$ cat config.mk
export PLATFORM = ihp-sg13g2
export DESIGN_NAME = regfile_port_sequencer_flat
export DESIGN_NICKNAME = d
export VERILOG_FILES = /design/src/rtl/regfile_port_sequencer_if.sv /design/src/rtl/regfile_port_sequencer.sv /design/src/flat_wrapper.sv
export SDC_FILE = /design/constraint.sdc
export NUM_CORES = 1
export LEC_CHECK = 0
export BUFFER_PORTS_ARGS = -buffer_cell sg13g2_buf_2
export CAP_MARGIN = 20
export CELL_PAD_IN_SITES_DETAIL_PLACEMENT = 0
export CELL_PAD_IN_SITES_GLOBAL_PLACEMENT = 1
export CORE_MARGIN = 24
export CORE_UTILIZATION = 34
export CTS_BUF_LIST = sg13g2_buf_8 sg13g2_buf_16
export CTS_CLUSTER_SIZE = 6
export DETAILED_ROUTE_END_ITERATION = 10
export GPL_TIMING_DRIVEN = 1
export PLACE_DENSITY_LB_ADDON = 0.1
export SLEW_MARGIN = 0
export SYNTH_ARGS = -nofsm -noshare
export SYNTH_HDL_FRONTEND = slang
export SYNTH_SLANG_ARGS = --single-unit
$ cat constraint.sdc
create_clock -name Clk -period 1.62 [get_ports Clk]
set_clock_uncertainty 0.1 [all_clocks]
set_input_delay 0.486 -clock Clk [delete_from_list [all_inputs] [get_ports Clk]]
set_output_delay 0.486 -clock Clk [all_outputs]
set_load 0.05 [all_outputs]
$ cat src/rtl/regfile_port_sequencer_if.sv
// Bundle of request, array-side and response signals between the register-file
// sequencer (master) and its requester/array/consumer environment (slave).
interface regfile_port_sequencer_if #(
   parameter int N     = 32,
   parameter int DEPTH = 32,
   parameter int AW    = 5
);
   logic             ReqValid;
   logic             ReqReady;
   logic [AW-1:0]    RA;
   logic [AW-1:0]    RB;
   logic             WE;
   logic [AW-1:0]    WA;
   logic [N-1:0]     WD;
   logic [DEPTH-1:0] ReadA;
   logic [DEPTH-1:0] ReadB;
   logic [DEPTH-1:0] WS;
   logic [N-1:0]     In;
   logic [N-1:0]     BusA;
   logic [N-1:0]     BusB;
   logic [N-1:0]     OpA;
   logic [N-1:0]     OpB;
   logic             OutValid;
   logic             OutReady;

   modport master (
      input  ReqValid, RA, RB, WE, WA, WD, BusA, BusB, OutReady,
      output ReqReady, ReadA, ReadB, WS, In, OpA, OpB, OutValid
   );

   modport slave (
      output ReqValid, RA, RB, WE, WA, WD, BusA, BusB, OutReady,
      input  ReqReady, ReadA, ReadB, WS, In, OpA, OpB, OutValid
   );
endinterface

$ cat src/rtl/regfile_port_sequencer.sv
// Four-state sequencer: latches a two-read/one-write request, drives the cell
// array's one-hot enables, captures both read buses and hands the operands on.
module regfile_port_sequencer #(
   parameter int N     = 32,
   parameter int DEPTH = 32,
   parameter int AW    = 5
) (
   input  logic                      Clk,
   input  logic                      Rst,
   regfile_port_sequencer_if.master  io_bus
);
   localparam logic [1:0] S_IDLE  = 2'd0;
   localparam logic [1:0] S_READ  = 2'd1;
   localparam logic [1:0] S_WRITE = 2'd2;
   localparam logic [1:0] S_DONE  = 2'd3;

   logic [1:0]    r_state;
   logic [AW-1:0] r_ra;
   logic [AW-1:0] r_rb;
   logic          r_we;
   logic [AW-1:0] r_wa;
   logic [N-1:0]  r_wd;
   logic [N-1:0]  r_opa;
   logic [N-1:0]  r_opb;

   logic          w_in_read;
   logic          w_in_write;
   logic [DEPTH-1:0] w_read_a;
   logic [DEPTH-1:0] w_read_b;
   logic [DEPTH-1:0] w_ws;

   assign w_in_read  = !Rst && (r_state == S_READ);
   assign w_in_write = !Rst && (r_state == S_WRITE) && r_we;

   // Register 0 is hard-wired zero: its enables never fire, so the bus is never driven for it.
   for (genvar gi = 0; gi < DEPTH; gi++) begin : g_decode
      if (gi == 0) begin : g_zero
         assign w_read_a[gi] = 1'b0;
         assign w_read_b[gi] = 1'b0;
         assign w_ws[gi]     = 1'b0;
      end else begin : g_cell
         assign w_read_a[gi] = w_in_read  && (r_ra == AW'(gi));
         assign w_read_b[gi] = w_in_read  && (r_rb == AW'(gi));
         assign w_ws[gi]     = w_in_write && (r_wa == AW'(gi));
      end
   end

   always_ff @(posedge Clk) begin
      if (Rst) begin
         r_state <= S_IDLE;
         r_ra    <= '0;
         r_rb    <= '0;
         r_we    <= 1'b0;
         r_wa    <= '0;
         r_wd    <= '0;
         r_opa   <= '0;
         r_opb   <= '0;
      end else begin
         case (r_state)
            S_IDLE: begin
               if (io_bus.ReqValid) begin
                  r_ra    <= io_bus.RA;
                  r_rb    <= io_bus.RB;
                  r_we    <= io_bus.WE;
                  r_wa    <= io_bus.WA;
                  r_wd    <= io_bus.WD;
                  r_state <= S_READ;
               end
            end
            S_READ: begin
               r_opa   <= (r_ra == '0) ? '0 : io_bus.BusA;
               r_opb   <= (r_rb == '0) ? '0 : io_bus.BusB;
               r_state <= S_WRITE;
            end
            S_WRITE: begin
               r_state <= S_DONE;
            end
            default: begin
               if (io_bus.OutReady) begin
                  r_state <= S_IDLE;
               end
            end
         endcase
      end
   end

   assign io_bus.ReqReady = !Rst && (r_state == S_IDLE);
   assign io_bus.ReadA    = w_read_a;
   assign io_bus.ReadB    = w_read_b;
   assign io_bus.WS       = w_ws;
   assign io_bus.In       = r_wd;
   assign io_bus.OpA      = r_opa;
   assign io_bus.OpB      = r_opb;
   assign io_bus.OutValid = (r_state == S_DONE);
endmodule

$ cat src/flat_wrapper.sv
// flat-port wrapper written by rule: the top's interface ports become plain ports
module regfile_port_sequencer_flat 
#(
   parameter int N     = 32,
   parameter int DEPTH = 32,
   parameter int AW    = 5
)
  (Clk, Rst, io_bus_ReqValid, io_bus_RA, io_bus_RB, io_bus_WE, io_bus_WA, io_bus_WD, io_bus_BusA, io_bus_BusB, io_bus_OutReady, io_bus_ReqReady, io_bus_ReadA, io_bus_ReadB, io_bus_WS, io_bus_In, io_bus_OpA, io_bus_OpB, io_bus_OutValid);
  regfile_port_sequencer_if #(.N(N), .DEPTH(DEPTH), .AW(AW)) io_bus_i ();
  input  logic Clk;
  input  logic Rst;
  input wire logic [$bits(io_bus_i.ReqValid)-1:0] io_bus_ReqValid;
  input wire logic [$bits(io_bus_i.RA)-1:0] io_bus_RA;
  input wire logic [$bits(io_bus_i.RB)-1:0] io_bus_RB;
  input wire logic [$bits(io_bus_i.WE)-1:0] io_bus_WE;
  input wire logic [$bits(io_bus_i.WA)-1:0] io_bus_WA;
  input wire logic [$bits(io_bus_i.WD)-1:0] io_bus_WD;
  input wire logic [$bits(io_bus_i.BusA)-1:0] io_bus_BusA;
  input wire logic [$bits(io_bus_i.BusB)-1:0] io_bus_BusB;
  input wire logic [$bits(io_bus_i.OutReady)-1:0] io_bus_OutReady;
  output wire logic [$bits(io_bus_i.ReqReady)-1:0] io_bus_ReqReady;
  output wire logic [$bits(io_bus_i.ReadA)-1:0] io_bus_ReadA;
  output wire logic [$bits(io_bus_i.ReadB)-1:0] io_bus_ReadB;
  output wire logic [$bits(io_bus_i.WS)-1:0] io_bus_WS;
  output wire logic [$bits(io_bus_i.In)-1:0] io_bus_In;
  output wire logic [$bits(io_bus_i.OpA)-1:0] io_bus_OpA;
  output wire logic [$bits(io_bus_i.OpB)-1:0] io_bus_OpB;
  output wire logic [$bits(io_bus_i.OutValid)-1:0] io_bus_OutValid;
  assign io_bus_i.ReqValid = io_bus_ReqValid;
  assign io_bus_i.RA = io_bus_RA;
  assign io_bus_i.RB = io_bus_RB;
  assign io_bus_i.WE = io_bus_WE;
  assign io_bus_i.WA = io_bus_WA;
  assign io_bus_i.WD = io_bus_WD;
  assign io_bus_i.BusA = io_bus_BusA;
  assign io_bus_i.BusB = io_bus_BusB;
  assign io_bus_i.OutReady = io_bus_OutReady;
  assign io_bus_ReqReady = io_bus_i.ReqReady;
  assign io_bus_ReadA = io_bus_i.ReadA;
  assign io_bus_ReadB = io_bus_i.ReadB;
  assign io_bus_WS = io_bus_i.WS;
  assign io_bus_In = io_bus_i.In;
  assign io_bus_OpA = io_bus_i.OpA;
  assign io_bus_OpB = io_bus_i.OpB;
  assign io_bus_OutValid = io_bus_i.OutValid;
  regfile_port_sequencer #(.N(N), .DEPTH(DEPTH), .AW(AW)) u_core (.Clk(Clk), .Rst(Rst), .io_bus(io_bus_i));
endmodule
# Word-level counts from Yosys, hierarchy flattened
# Index checks and enable logic that the tools add are counted.
# op_classes
muxes	5
n_eq_ne	97
reduce_logical	104
# ops
operator	n
$eq A5 B5 Y1 const B	48
$eq A5 B4 Y1 const B	24
$logic_and A1 B1 Y1	97
$mux W32	2
$eq A5 B3 Y1 const B	12
$eq A5 B2 Y1 const B	6
$eq A5 B1 Y1 const B	3
$logic_not A5 Y1	2
$pmux W2 S3	1
$eq A2 B2 Y1 const B	2
$mux W2	2
$reduce_and A2 Y1	2
$reduce_bool A4 Y1	1
$eq A2 B1 Y1 const B	1
$logic_not A2 Y1	1
$ne A2 B2 Y1 const B	1
$logic_not A1 Y1	1
# word_totals
out_inout_bits	194
ff_bits	114
input_bits	116

# Longest topological paths before layout
# Gate-level depths: netlist of run 1.
# depth
depth_word	4
depth_mapped	7
depth_no_buf	3

# Worst setup path before layout of run 1
# Ideal clock, no wire load.
# synth_timing
path_type	input-to-output
startpoint	in Rst
endpoint	out io_bus_ReadA[12]
cell_stages	6
setup_slack_ns	-0.584
n_path_buf	3
arrival_time_ns	1.618
cell_sequence	buf_2 > nor2b_2 > buf_4 > buf_4 > nand2b_1 > nor4_1
# synth_via
elab_chain_len	3
# synth_rtl
item	line_no	rtl
from (decl)	flat_wrapper.sv:11	input logic Rst;
$logic_not A1 Y1	regfile_port_sequencer.sv:32	assign w_in_read = !Rst && (r_state == S_READ);
$logic_and A1 B1 Y1	regfile_port_sequencer.sv:32	
$logic_and A1 B1 Y1	regfile_port_sequencer.sv:42	assign w_read_a[gi] = w_in_read && (r_ra == AW'(gi));
to (decl)	flat_wrapper.sv:22	output wire logic [$bits(io_bus_i.ReadA)-1:0] io_bus_ReadA;
# No other way between the ends.

# Worst setup path in the final report of run 1
# layout_timing
startpoint	reg u_core.r_state[0]
endpoint	out io_bus_WS[1]
# layout_via
elab_chain_len	4
# layout_rtl
item	line_no	rtl
from (decl)	regfile_port_sequencer.sv:17	logic [1:0] r_state;
from (signal assigned)	regfile_port_sequencer.sv:50	r_state <= S_IDLE;
from (signal assigned)	regfile_port_sequencer.sv:67	r_state <= S_READ;
from (signal assigned)	regfile_port_sequencer.sv:73	r_state <= S_WRITE;
$eq A2 B2 Y1	regfile_port_sequencer.sv:33	assign w_in_write = !Rst && (r_state == S_WRITE) && r_we;
$logic_and A1 B1 Y1 (2 in a row)	regfile_port_sequencer.sv:33	
$logic_and A1 B1 Y1	regfile_port_sequencer.sv:44	assign w_ws[gi] = w_in_write && (r_wa == AW'(gi));
to (decl)	flat_wrapper.sv:24	output wire logic [$bits(io_bus_i.WS)-1:0] io_bus_WS;
# No other way between the ends.

==> qor.txt, run 1 <==
Slew Limit Headroom: 89.0%
area share of the largest cell type after synthesis: 48.9%
CTS H-tree depth: 5
grt ovf: 0
synth top area cells: dfrbpq_1, nand3b_1, o21ai_1
Nets: 1366
Leak: 1010 nW
CP max stage cell: dfrbpq_2
placed insts: 1183
Worst-Margin Slew: 0.277 ns
clk buf depth: 3
Metal4 routed WL: 757 um
Avg Cell Area, Syn: 16.1 um^2
reg2reg end: u_core.io_bus.OpA[29]
# Taps: 0
Synth Instances: 707
most used cell, CP: buf_1
initial core utilization: 35.1%
Tcrit/Tclk final: 117%
Hold Crit Class: reg2reg
Vias/cell: 5.43
Synth cell types: 25
Psw: 1.96 mW
clock root buffer master: buf_8
initial DRC count: 314
max-fanout violation count: 1
Reg-to-Reg Start: u_core.r_state[0]
number of global-route vias before repair: 7293
final setup vio count: 94
internal cell power: 7.38 mW
switching share of power: 21.0%
Avg WL per Cell: 30.5 um
crit-path cells: nor2_2 -> buf_1 -> nand4_1 -> buf_4 -> buf_1 -> nor4_2 -> buf_8
total track usage: 9.28%
DIE HEIGHT: 231 um
post-route ant nets: 0
detailed-route via count: 6853
crit path max fanout: 8
Metal2 wire length: 20.2 mm
Final min period: 1.89 ns
Placed Area: 15900 um^2
Main synth FF type: dfrbpq_1
Critical Path AT: 1.30 ns
# DRC: 0
Sink Count: 114
CP Depth: 7
final cell count without fillers: 1262
Final Cell Area: 19200 um^2
Cell Area, Synth: 11400 um^2
Crit. End Element: primary output
Hold Vio Cnt, Final: 0
maximum vdd drop: 8.29 mV
status: finished with violations
Crit Path Category: reg2out
TritonRoute pass-1 iters: 4
Ports: 310
Layout fillers: 1767
fmax: 529 MHz
worst setup path start: u_core.r_state[0]
R2R depth: 8
part of the power in registers: 43.6%
hpwl dp: 30.2 mm
register bit count reported by yosys: 114
first-pass GRT wire length: 55.7 mm
CP Buf/Inv Count: 4
clock network fraction of design power: 43.9%
Startpoint Class: flop
final slew viol count: 0
Req. time, crit path: 1.03 ns
kind of cell adding the most delay to the critical path: buffers and inverters
CTS tree: done
Area Growth Syn to Fin: 68.3%
most frequent cell after synthesis: nand3b_1
final worst slack: -0.269 ns
Clock Pin Slew Worst Setup and Hold Paths: 0.02 ns
placement row count: 47
crit-path max cell delay: 0.20 ns
number of CTS-inserted buffers: 49
proportion of layout cells with a drive suffix above 1: 40.7%
synth warn: 1
WL final: 38.5 mm
CP Capture Point: io_bus_WS[1]
Top Layer Used: Metal5
RSZ-0062 raised after global routing: true
Metal3 wire length: 17.5 mm
chip width: 231 um
cell taking the most area after synthesis: dfrbpq_1
GP Congestion: 0.591
diodes inserted: 0
max-capacitance violation count: 0
core area: 32500 um^2
failing checks: fanout limit, setup timing
worst-skew pair later-pin latency: 0.36 ns
Post-synth top cells: nand3b_1, dfrbpq_1, o21ai_1
Comb pwr share: 12.4%
post-synthesis sequential area ratio: 48.9%
die area: 53500 um^2
largest net degree at the start of global routing: 17
R2R setup slack: 0.11 ns
I/O Buffers: 306
initial antenna violation count: 0
PD cells: 486 nW/um^2
cell usage in the layout (no fill, tap or decap), types with 7 or more instances in the layout:
cell type / instances
buf_16: 16
tiehi: 114
dfrbpq_1: 112
o21ai_1: 112
nand2_1: 14
buf_4: 24
nor4_2: 15
nand4_1: 14
buf_2: 227
buf_1: 112
inv_1: 25
nand3b_1: 128
nand3_1: 50
a21oi_1: 48
nor2b_2: 7
nor2_2: 53
buf_8: 139
nor3_2: 26
tightest hold or removal path: cells and delay by family, from the launching register on:
| kind | cells | cell delay (ns) |
|---|---|---|
| compound gates | 1 | 0.04 |
| flops | 1 | 0.17 |
| simple gates | 1 | 0.05 |
layout make-up:
type	count	area (um^2)	share of cell area, %
sequential	114	5590	29.1
timing repair buffer	469	5720	29.8
inverter	11	59.9	0.312
clock inverter	14	76.2	0.397
tie	117	849	4.42
clock buffer	49	1500	7.83
multi-input combinational	488	5400	28.1
timing repair:
item,in CTS,in global routing
pin swaps,36,12
setup buffers,7,10
setup endpoints to repair,95,96
hold buffers,0,0
gates resized for setup,227,21
how the worst min path moves through the flow:
| stage | startpoint | endpoint | slack, ns | depth (start not counted) |
|---|---|---|---|---|
| finish | u_core.io_bus.OpB[20] | u_core.io_bus.OpB[20] | 0.19 | 2 |
| global placement | u_core.io_bus.OpB[2] | u_core.io_bus.OpB[2] | 0.18 | 2 |
| detailed placement | u_core.io_bus.OpB[20] | u_core.io_bus.OpB[20] | 0.19 | 2 |
| CTS | io_bus_WD[17] | u_core.io_bus.In[17] | 0.15 | 3 |
| global route | io_bus_WD[17] | u_core.io_bus.In[17] | 0.15 | 3 |
| floorplan | u_core.r_wa[4] | u_core.r_wa[4] | 0.20 | 2 |
power groups by stage:
stage | clock [mW] | sequential (mW) | combinational (mW)
final | 4.10 | 4.08 | 1.16
after global routing | 4.34 | 4.09 | 1.25
after CTS | 4.17 | 4.08 | 1.14
after detailed placement | 0 | 4.10 | 1.11
after global placement | 0 | 4.10 | 1.11
after floorplan | 0 | 4.27 | 0.606
kinds of logic (layout without fill, tap and decap cells):
group / Yosys count / count (layout) / share of synthesized area (%)
other: 2 / 117 / 0.127
DFF: 114 / 114 / 48.9
buffers and inverters: 103 / 543 / 8.51
AOI/OAI and AO/OA: 161 / 161 / 12.8
and+or+nand+nor: 327 / 327 / 29.6
state kept, by name, summed over array words and instances (netlist names):
register / cells
u_core.io_bus.OpA: 32
u_core.r_rb: 5
u_core.r_ra: 5
u_core.r_wa: 5
u_core.io_bus.OpB: 32
u_core.io_bus.In: 32
u_core.r_we: 1
u_core.r_state: 2
metrics by stage:
step	setup slack (ns)	util, %	TNS [ns]	power (mW)	hold WS (ns)
after global routing	-0.356	59.1	-27.86	9.68	0.152
after floorplan	-0.321	-	-20.51	4.88	0.196
after detailed placement	-0.272	48.8	-25.07	5.21	0.189
after global placement	-0.266	48.8	-23.11	5.21	0.184
after CTS	-0.277	58.4	-20.03	9.39	0.150
final	-0.269	59.1	-19.70	9.34	0.192
layer usage:
metal   track usage (%)  vias to the layer above
Metal1                -                     3569
Metal2             22.8                     3195
Metal3             15.1                       87
Metal4           0.0967                        2
Metal5                0                        -
Power figures use the tool's default switching activity.
==> inputs of run 2 (changes only) <==
--- a/config.mk
+++ b/config.mk
@@ -7,10 +7,10 @@
 export LEC_CHECK = 0
 export BUFFER_PORTS_ARGS = -buffer_cell sg13g2_buf_2
 export CAP_MARGIN = 20
-export CELL_PAD_IN_SITES_DETAIL_PLACEMENT = 0
-export CELL_PAD_IN_SITES_GLOBAL_PLACEMENT = 1
+export CELL_PAD_IN_SITES_DETAIL_PLACEMENT = 2
+export CELL_PAD_IN_SITES_GLOBAL_PLACEMENT = 2
 export CORE_MARGIN = 24
-export CORE_UTILIZATION = 34
+export CORE_UTILIZATION = 27
 export CTS_BUF_LIST = sg13g2_buf_8 sg13g2_buf_16
 export CTS_CLUSTER_SIZE = 6
 export DETAILED_ROUTE_END_ITERATION = 10
==> qor.txt, run 2 (same netlist as run 1, synthesis figures left out) <==
status: finished with violations
failing checks: fanout limit, setup timing
number of CTS-inserted buffers: 49
Hold Crit Class: reg2reg
post-route ant nets: 0
Layout fillers: 2670
Sink Count: 114
max-capacitance violation count: 0
most frequent cells in the layout: buf_2, buf_8, nand3b_1, tiehi, dfrbpq_1
Clock Pin Slew Worst Setup and Hold Paths: 0.02 ns
Nets: 1358
crit-path cells: nor2b_2 -> buf_2 -> buf_1 -> nand4_1 -> buf_4 -> nor2_2 -> buf_8
Worst-Margin Slew: 0.281 ns
CP max stage cell: dfrbpq_2
Startpoint Class: flop
total track usage: 8.78%
maximum vdd drop: 18.7 mV
initial DRC count: 229
PD cells: 493 nW/um^2
Tcrit/Tclk final: 118%
initial antenna violation count: 0
GP Congestion: 0.583
kind of cell adding the most delay to the critical path: buffers and inverters
leading cell type in the layout, fill and taps excluded: buf_2
CTS tree: done
clock root buffer master: buf_8
DIE HEIGHT: 254 um
Crit. End Element: primary output
setup total negative slack: -21.06 ns
max-fanout violation count: 1
Crit Path Category: reg2out
largest net degree at the start of global routing: 17
worst-skew pair later-pin latency: 0.36 ns
Critical Path AT: 1.33 ns
Req. time, crit path: 1.03 ns
clk buf depth: 3
first-pass GRT wire length: 62.9 mm
hpwl dp: 33.9 mm
proportion of layout cells with a drive suffix above 1: 41.1%
final setup vio count: 95
initial core utilization: 27.7%
# DRC: 0
Vias/cell: 5.43
crit-path max cell delay: 0.20 ns
I/O Buffers: 306
RSZ-0062 raised after global routing: true
placement row count: 53
Final min period: 1.91 ns
die area: 64300 um^2
# Taps: 0
detailed-route via count: 6815
Ports: 310
Leak: 1510 nW
diodes inserted: 0
Hold Vio Cnt, Final: 0
WL final: 43.3 mm
CTS H-tree depth: 5
CP Buf/Inv Count: 4
final slew viol count: 0
grt ovf: 0
number of global-route vias before repair: 7725
TritonRoute pass-1 iters: 4
core area: 41200 um^2
Slew Limit Headroom: 88.8%
fmax: 523 MHz
Avg WL per Cell: 34.5 um
crit path max fanout: 5
Area Growth Syn to Fin: 67.4%
chip width: 254 um
final worst slack: -0.292 ns
number of hold buffers added after cts: 0
pre-CTS setup slack: -0.362 ns
==> run 2: path summary, 6_finish.rpt <==
path | end | slack (ns) | depth (start not counted) | startpoint
hold reg to reg | u_core.io_bus.OpB[12] | 0.19 | 2 | u_core.io_bus.OpB[12]
hold / removal | u_core.io_bus.OpB[12] | 0.19 | 2 | u_core.io_bus.OpB[12]
setup / recovery | io_bus_ReadB[11] | -0.29 | 7 | u_core.r_state[0]
setup reg to reg | u_core.io_bus.OpA[13] | 0.12 | 8 | u_core.r_state[0]
==> run 2: layout make-up <==
type | count | area, um^2 | area share (%)
timing repair buffer | 461 | 5620 | 29.4
sequential | 114 | 5590 | 29.2
multi-input combinational | 488 | 5410 | 28.3
clock buffer | 49 | 1500 | 7.87
tie | 117 | 849 | 4.44
clock inverter | 14 | 76.2 | 0.399
inverter | 11 | 59.9 | 0.313
==> run 2: worst register-to-register path: stages, from the launching register on <==
cell and delay (ns):
dfrbpq_2 0.20, nor2b_2 0.16, buf_1 0.10, buf_1 0.15
buf_2 0.16, buf_2 0.14, buf_2 0.14, nand3b_1 0.12
o21ai_1 0.11
==> run 2: what timing repair did <==
action	in CTS	in global routing
endpoints found under the setup margin	106	135
setup buffers	9	6
gates resized for setup	227	19
pin swaps	37	5
endpoints found under the hold margin	0	0
==> run 2: per-stage QoR <==
step | hold WS [ns] | power (mW) | instance area [um^2] | instances | utilization (%)
2_1_floorplan | 0.196 | 4.88 | 12800 | 822 | -
3_3_place_gp | 0.185 | 5.24 | 15800 | 1178 | 38.5
3_5_place_dp | 0.187 | 5.25 | 15800 | 1178 | 38.5
4_1_cts | 0.167 | 9.47 | 19000 | 1249 | 46.2
5_1_grt | 0.161 | 9.77 | 19100 | 1254 | 46.4
6_report | 0.193 | 9.41 | 19100 | 1254 | 46.4
==> run 2: power breakdown <==
| part | internal [mW] | switching [mW] | total, mW |
|---|---|---|---|
| Sequential | 4.01 | 0.0665 | 4.08 |
| Combinational | 0.416 | 0.763 | 1.18 |
| Clock | 2.95 | 1.21 | 4.16 |
| Total | 7.37 | 2.04 | 9.41 |
==> run 2: routing by layer <==
| layer | GRT usage, % | up-vias | routed length (um) |
|---|---|---|---|
| Metal3 | 14.3 | 54 | 19500 |
| Metal4 | 0 | 2 | 648 |
| Metal5 | 0 | - | 25 |
| Metal1 | - | 3554 | - |
| Metal2 | 21.5 | 3205 | 23200 |
==> inputs of run 3 (changes only) <==
--- a/config.mk
+++ b/config.mk
@@ -9,6 +9,7 @@
 export CAP_MARGIN = 20
 export CELL_PAD_IN_SITES_DETAIL_PLACEMENT = 2
 export CELL_PAD_IN_SITES_GLOBAL_PLACEMENT = 2
+export CORE_ASPECT_RATIO = 0.9
 export CORE_MARGIN = 24
 export CORE_UTILIZATION = 27
 export CTS_BUF_LIST = sg13g2_buf_8 sg13g2_buf_16
==> qor.txt, run 3 (same netlist as run 1, synthesis figures left out) <==
Nets: 1377
multi-input logic area: 5410 um^2
Sink Count: 114
leading cell type in the layout, fill and taps excluded: buf_2
Vias/cell: 5.38
Critical Path AT: 1.34 ns
max-fanout violation count: 1
core area: 40900 um^2
Placed Area: 15900 um^2
Metal2 wire length: 24.4 mm
crit-path max cell delay: 0.17 ns
Crit Path Category: in2out
max-capacitance violation count: 0
Worst-Margin Slew: 0.268 ns
grt ovf: 0
number of CTS-inserted buffers: 49
total track usage: 8.84%
Req. time, crit path: 1.03 ns
CP max stage cell: nand4_1
CTS H-tree depth: 5
I/O Buffers: 306
Area Growth Syn to Fin: 68.9%
die area: 64300 um^2
Startpoint Class: input port
Final Cell Area: 19300 um^2
Final min period: 1.93 ns
proportion of layout cells with a drive suffix above 1: 40.7%
PD cells: 489 nW/um^2
Avg WL per Cell: 34.3 um
initial antenna violation count: 0
CTS tree: done
chip width: 265 um
final slew viol count: 0
Hold Vio Cnt, Final: 0
maximum vdd drop: 9.47 mV
placement row count: 50
detailed-route via count: 6853
Layout fillers: 2688
Leak: 1480 nW
number of global-route vias before repair: 7836
RSZ-0062 raised after global routing: true
most frequent cells in the layout: buf_2, buf_8, nand3b_1, buf_1, tiehi
most used cell, CP: buf_2
pre-CTS setup slack: -0.370 ns
clk buf depth: 3
diodes inserted: 0
clock root buffer master: buf_8
final setup vio count: 94
TritonRoute pass-1 iters: 4
# DRC: 0
hpwl dp: 34.6 mm
failing checks: fanout limit, setup timing
register area: 5590 um^2
Ports: 310
final worst slack: -0.306 ns
WL final: 43.6 mm
crit path max fanout: 4
fmax: 519 MHz
GP Congestion: 0.555
first-pass GRT wire length: 63.1 mm
Slew Limit Headroom: 89.3%
DIE HEIGHT: 243 um
post-route ant nets: 0
Crit. End Element: primary output
Metal3 wire length: 18.8 mm
Tcrit/Tclk final: 119%
initial core utilization: 27.9%
crit-path cells: buf_2 -> nor2b_2 -> buf_2 -> nand4_1 -> buf_4 -> buf_1 -> nor2_2 -> buf_8
fin util: 47.1%
Hold Crit Class: reg2reg
largest net degree at the start of global routing: 17
# Taps: 0
Metal4 routed WL: 413 um
initial DRC count: 272
Clock Pin Slew Worst Setup and Hold Paths: 0.02 ns
worst-skew pair later-pin latency: 0.36 ns
status: finished with violations
[run 3: cell count changes in the layout (fill, tap and decap cells not counted), sizes merged]
cell	delta
buf	+19
[run 3: timing repair]
| item | CTS | global route |
|---|---|---|
| pin swaps | 31 | 6 |
| setup buffers | 11 | 11 |
| resized for setup | 235 | 14 |
| endpoints found under the setup margin | 95 | 109 |
| hold buffers | 0 | 0 |
[run 3: worst max-delay path, delay by kind of cell]
kind	cells	cell delay [ns]
buffers and inverters	5	0.53
AND/OR/NAND/NOR	3	0.32
[run 3: routing by layer]
metal   track usage (%)  part of all wire, %  vias to the layer above
Metal1                -                    -                     3597
Metal2             22.2                   56                     3217
Metal3             13.9                   43                       39
Metal4            0.169                 0.95                        0
Metal5                0                    0                        -
[run 3: worst paths after layout]
path,cells after the start,end,slack (ns),start
hold / removal,2,u_core.io_bus.OpA[14],0.19,u_core.io_bus.OpA[14]
setup / recovery,8,io_bus_ReadA[10],-0.31,Rst
hold reg to reg,2,u_core.io_bus.OpA[14],0.19,u_core.io_bus.OpA[14]
setup reg to reg,9,u_core.io_bus.OpB[13],0.12,u_core.r_state[0]
[run 3: cell type report]
cell class	instances	share of cell area (%)
Clock inverter	14	0.396
Timing Repair Buffer	480	30.0
Tie cell	117	4.41
Multi-Input combinational cell	488	28.1
Sequential cell	114	29.0
Clock buffer	49	7.81
Inverter	11	0.330
[run 3: stage by stage]
stage | cells | total power, mW | setup TNS (ns) | hold slack, ns
detailed placement | 1190 | 5.26 | -35.52 | 0.189
global placement | 1190 | 5.25 | -30.87 | 0.186
CTS | 1264 | 9.48 | -21.97 | 0.175
floorplan | 822 | 4.88 | -20.51 | 0.196
global route | 1273 | 9.77 | -29.81 | 0.173
finish | 1273 | 9.42 | -21.37 | 0.192
[run 3: power by group]
part	switching [mW]	internal [mW]
Combinational	0.771	0.437
Sequential	0.0728	4.01
Clock	1.18	2.95
Total	2.02	7.40
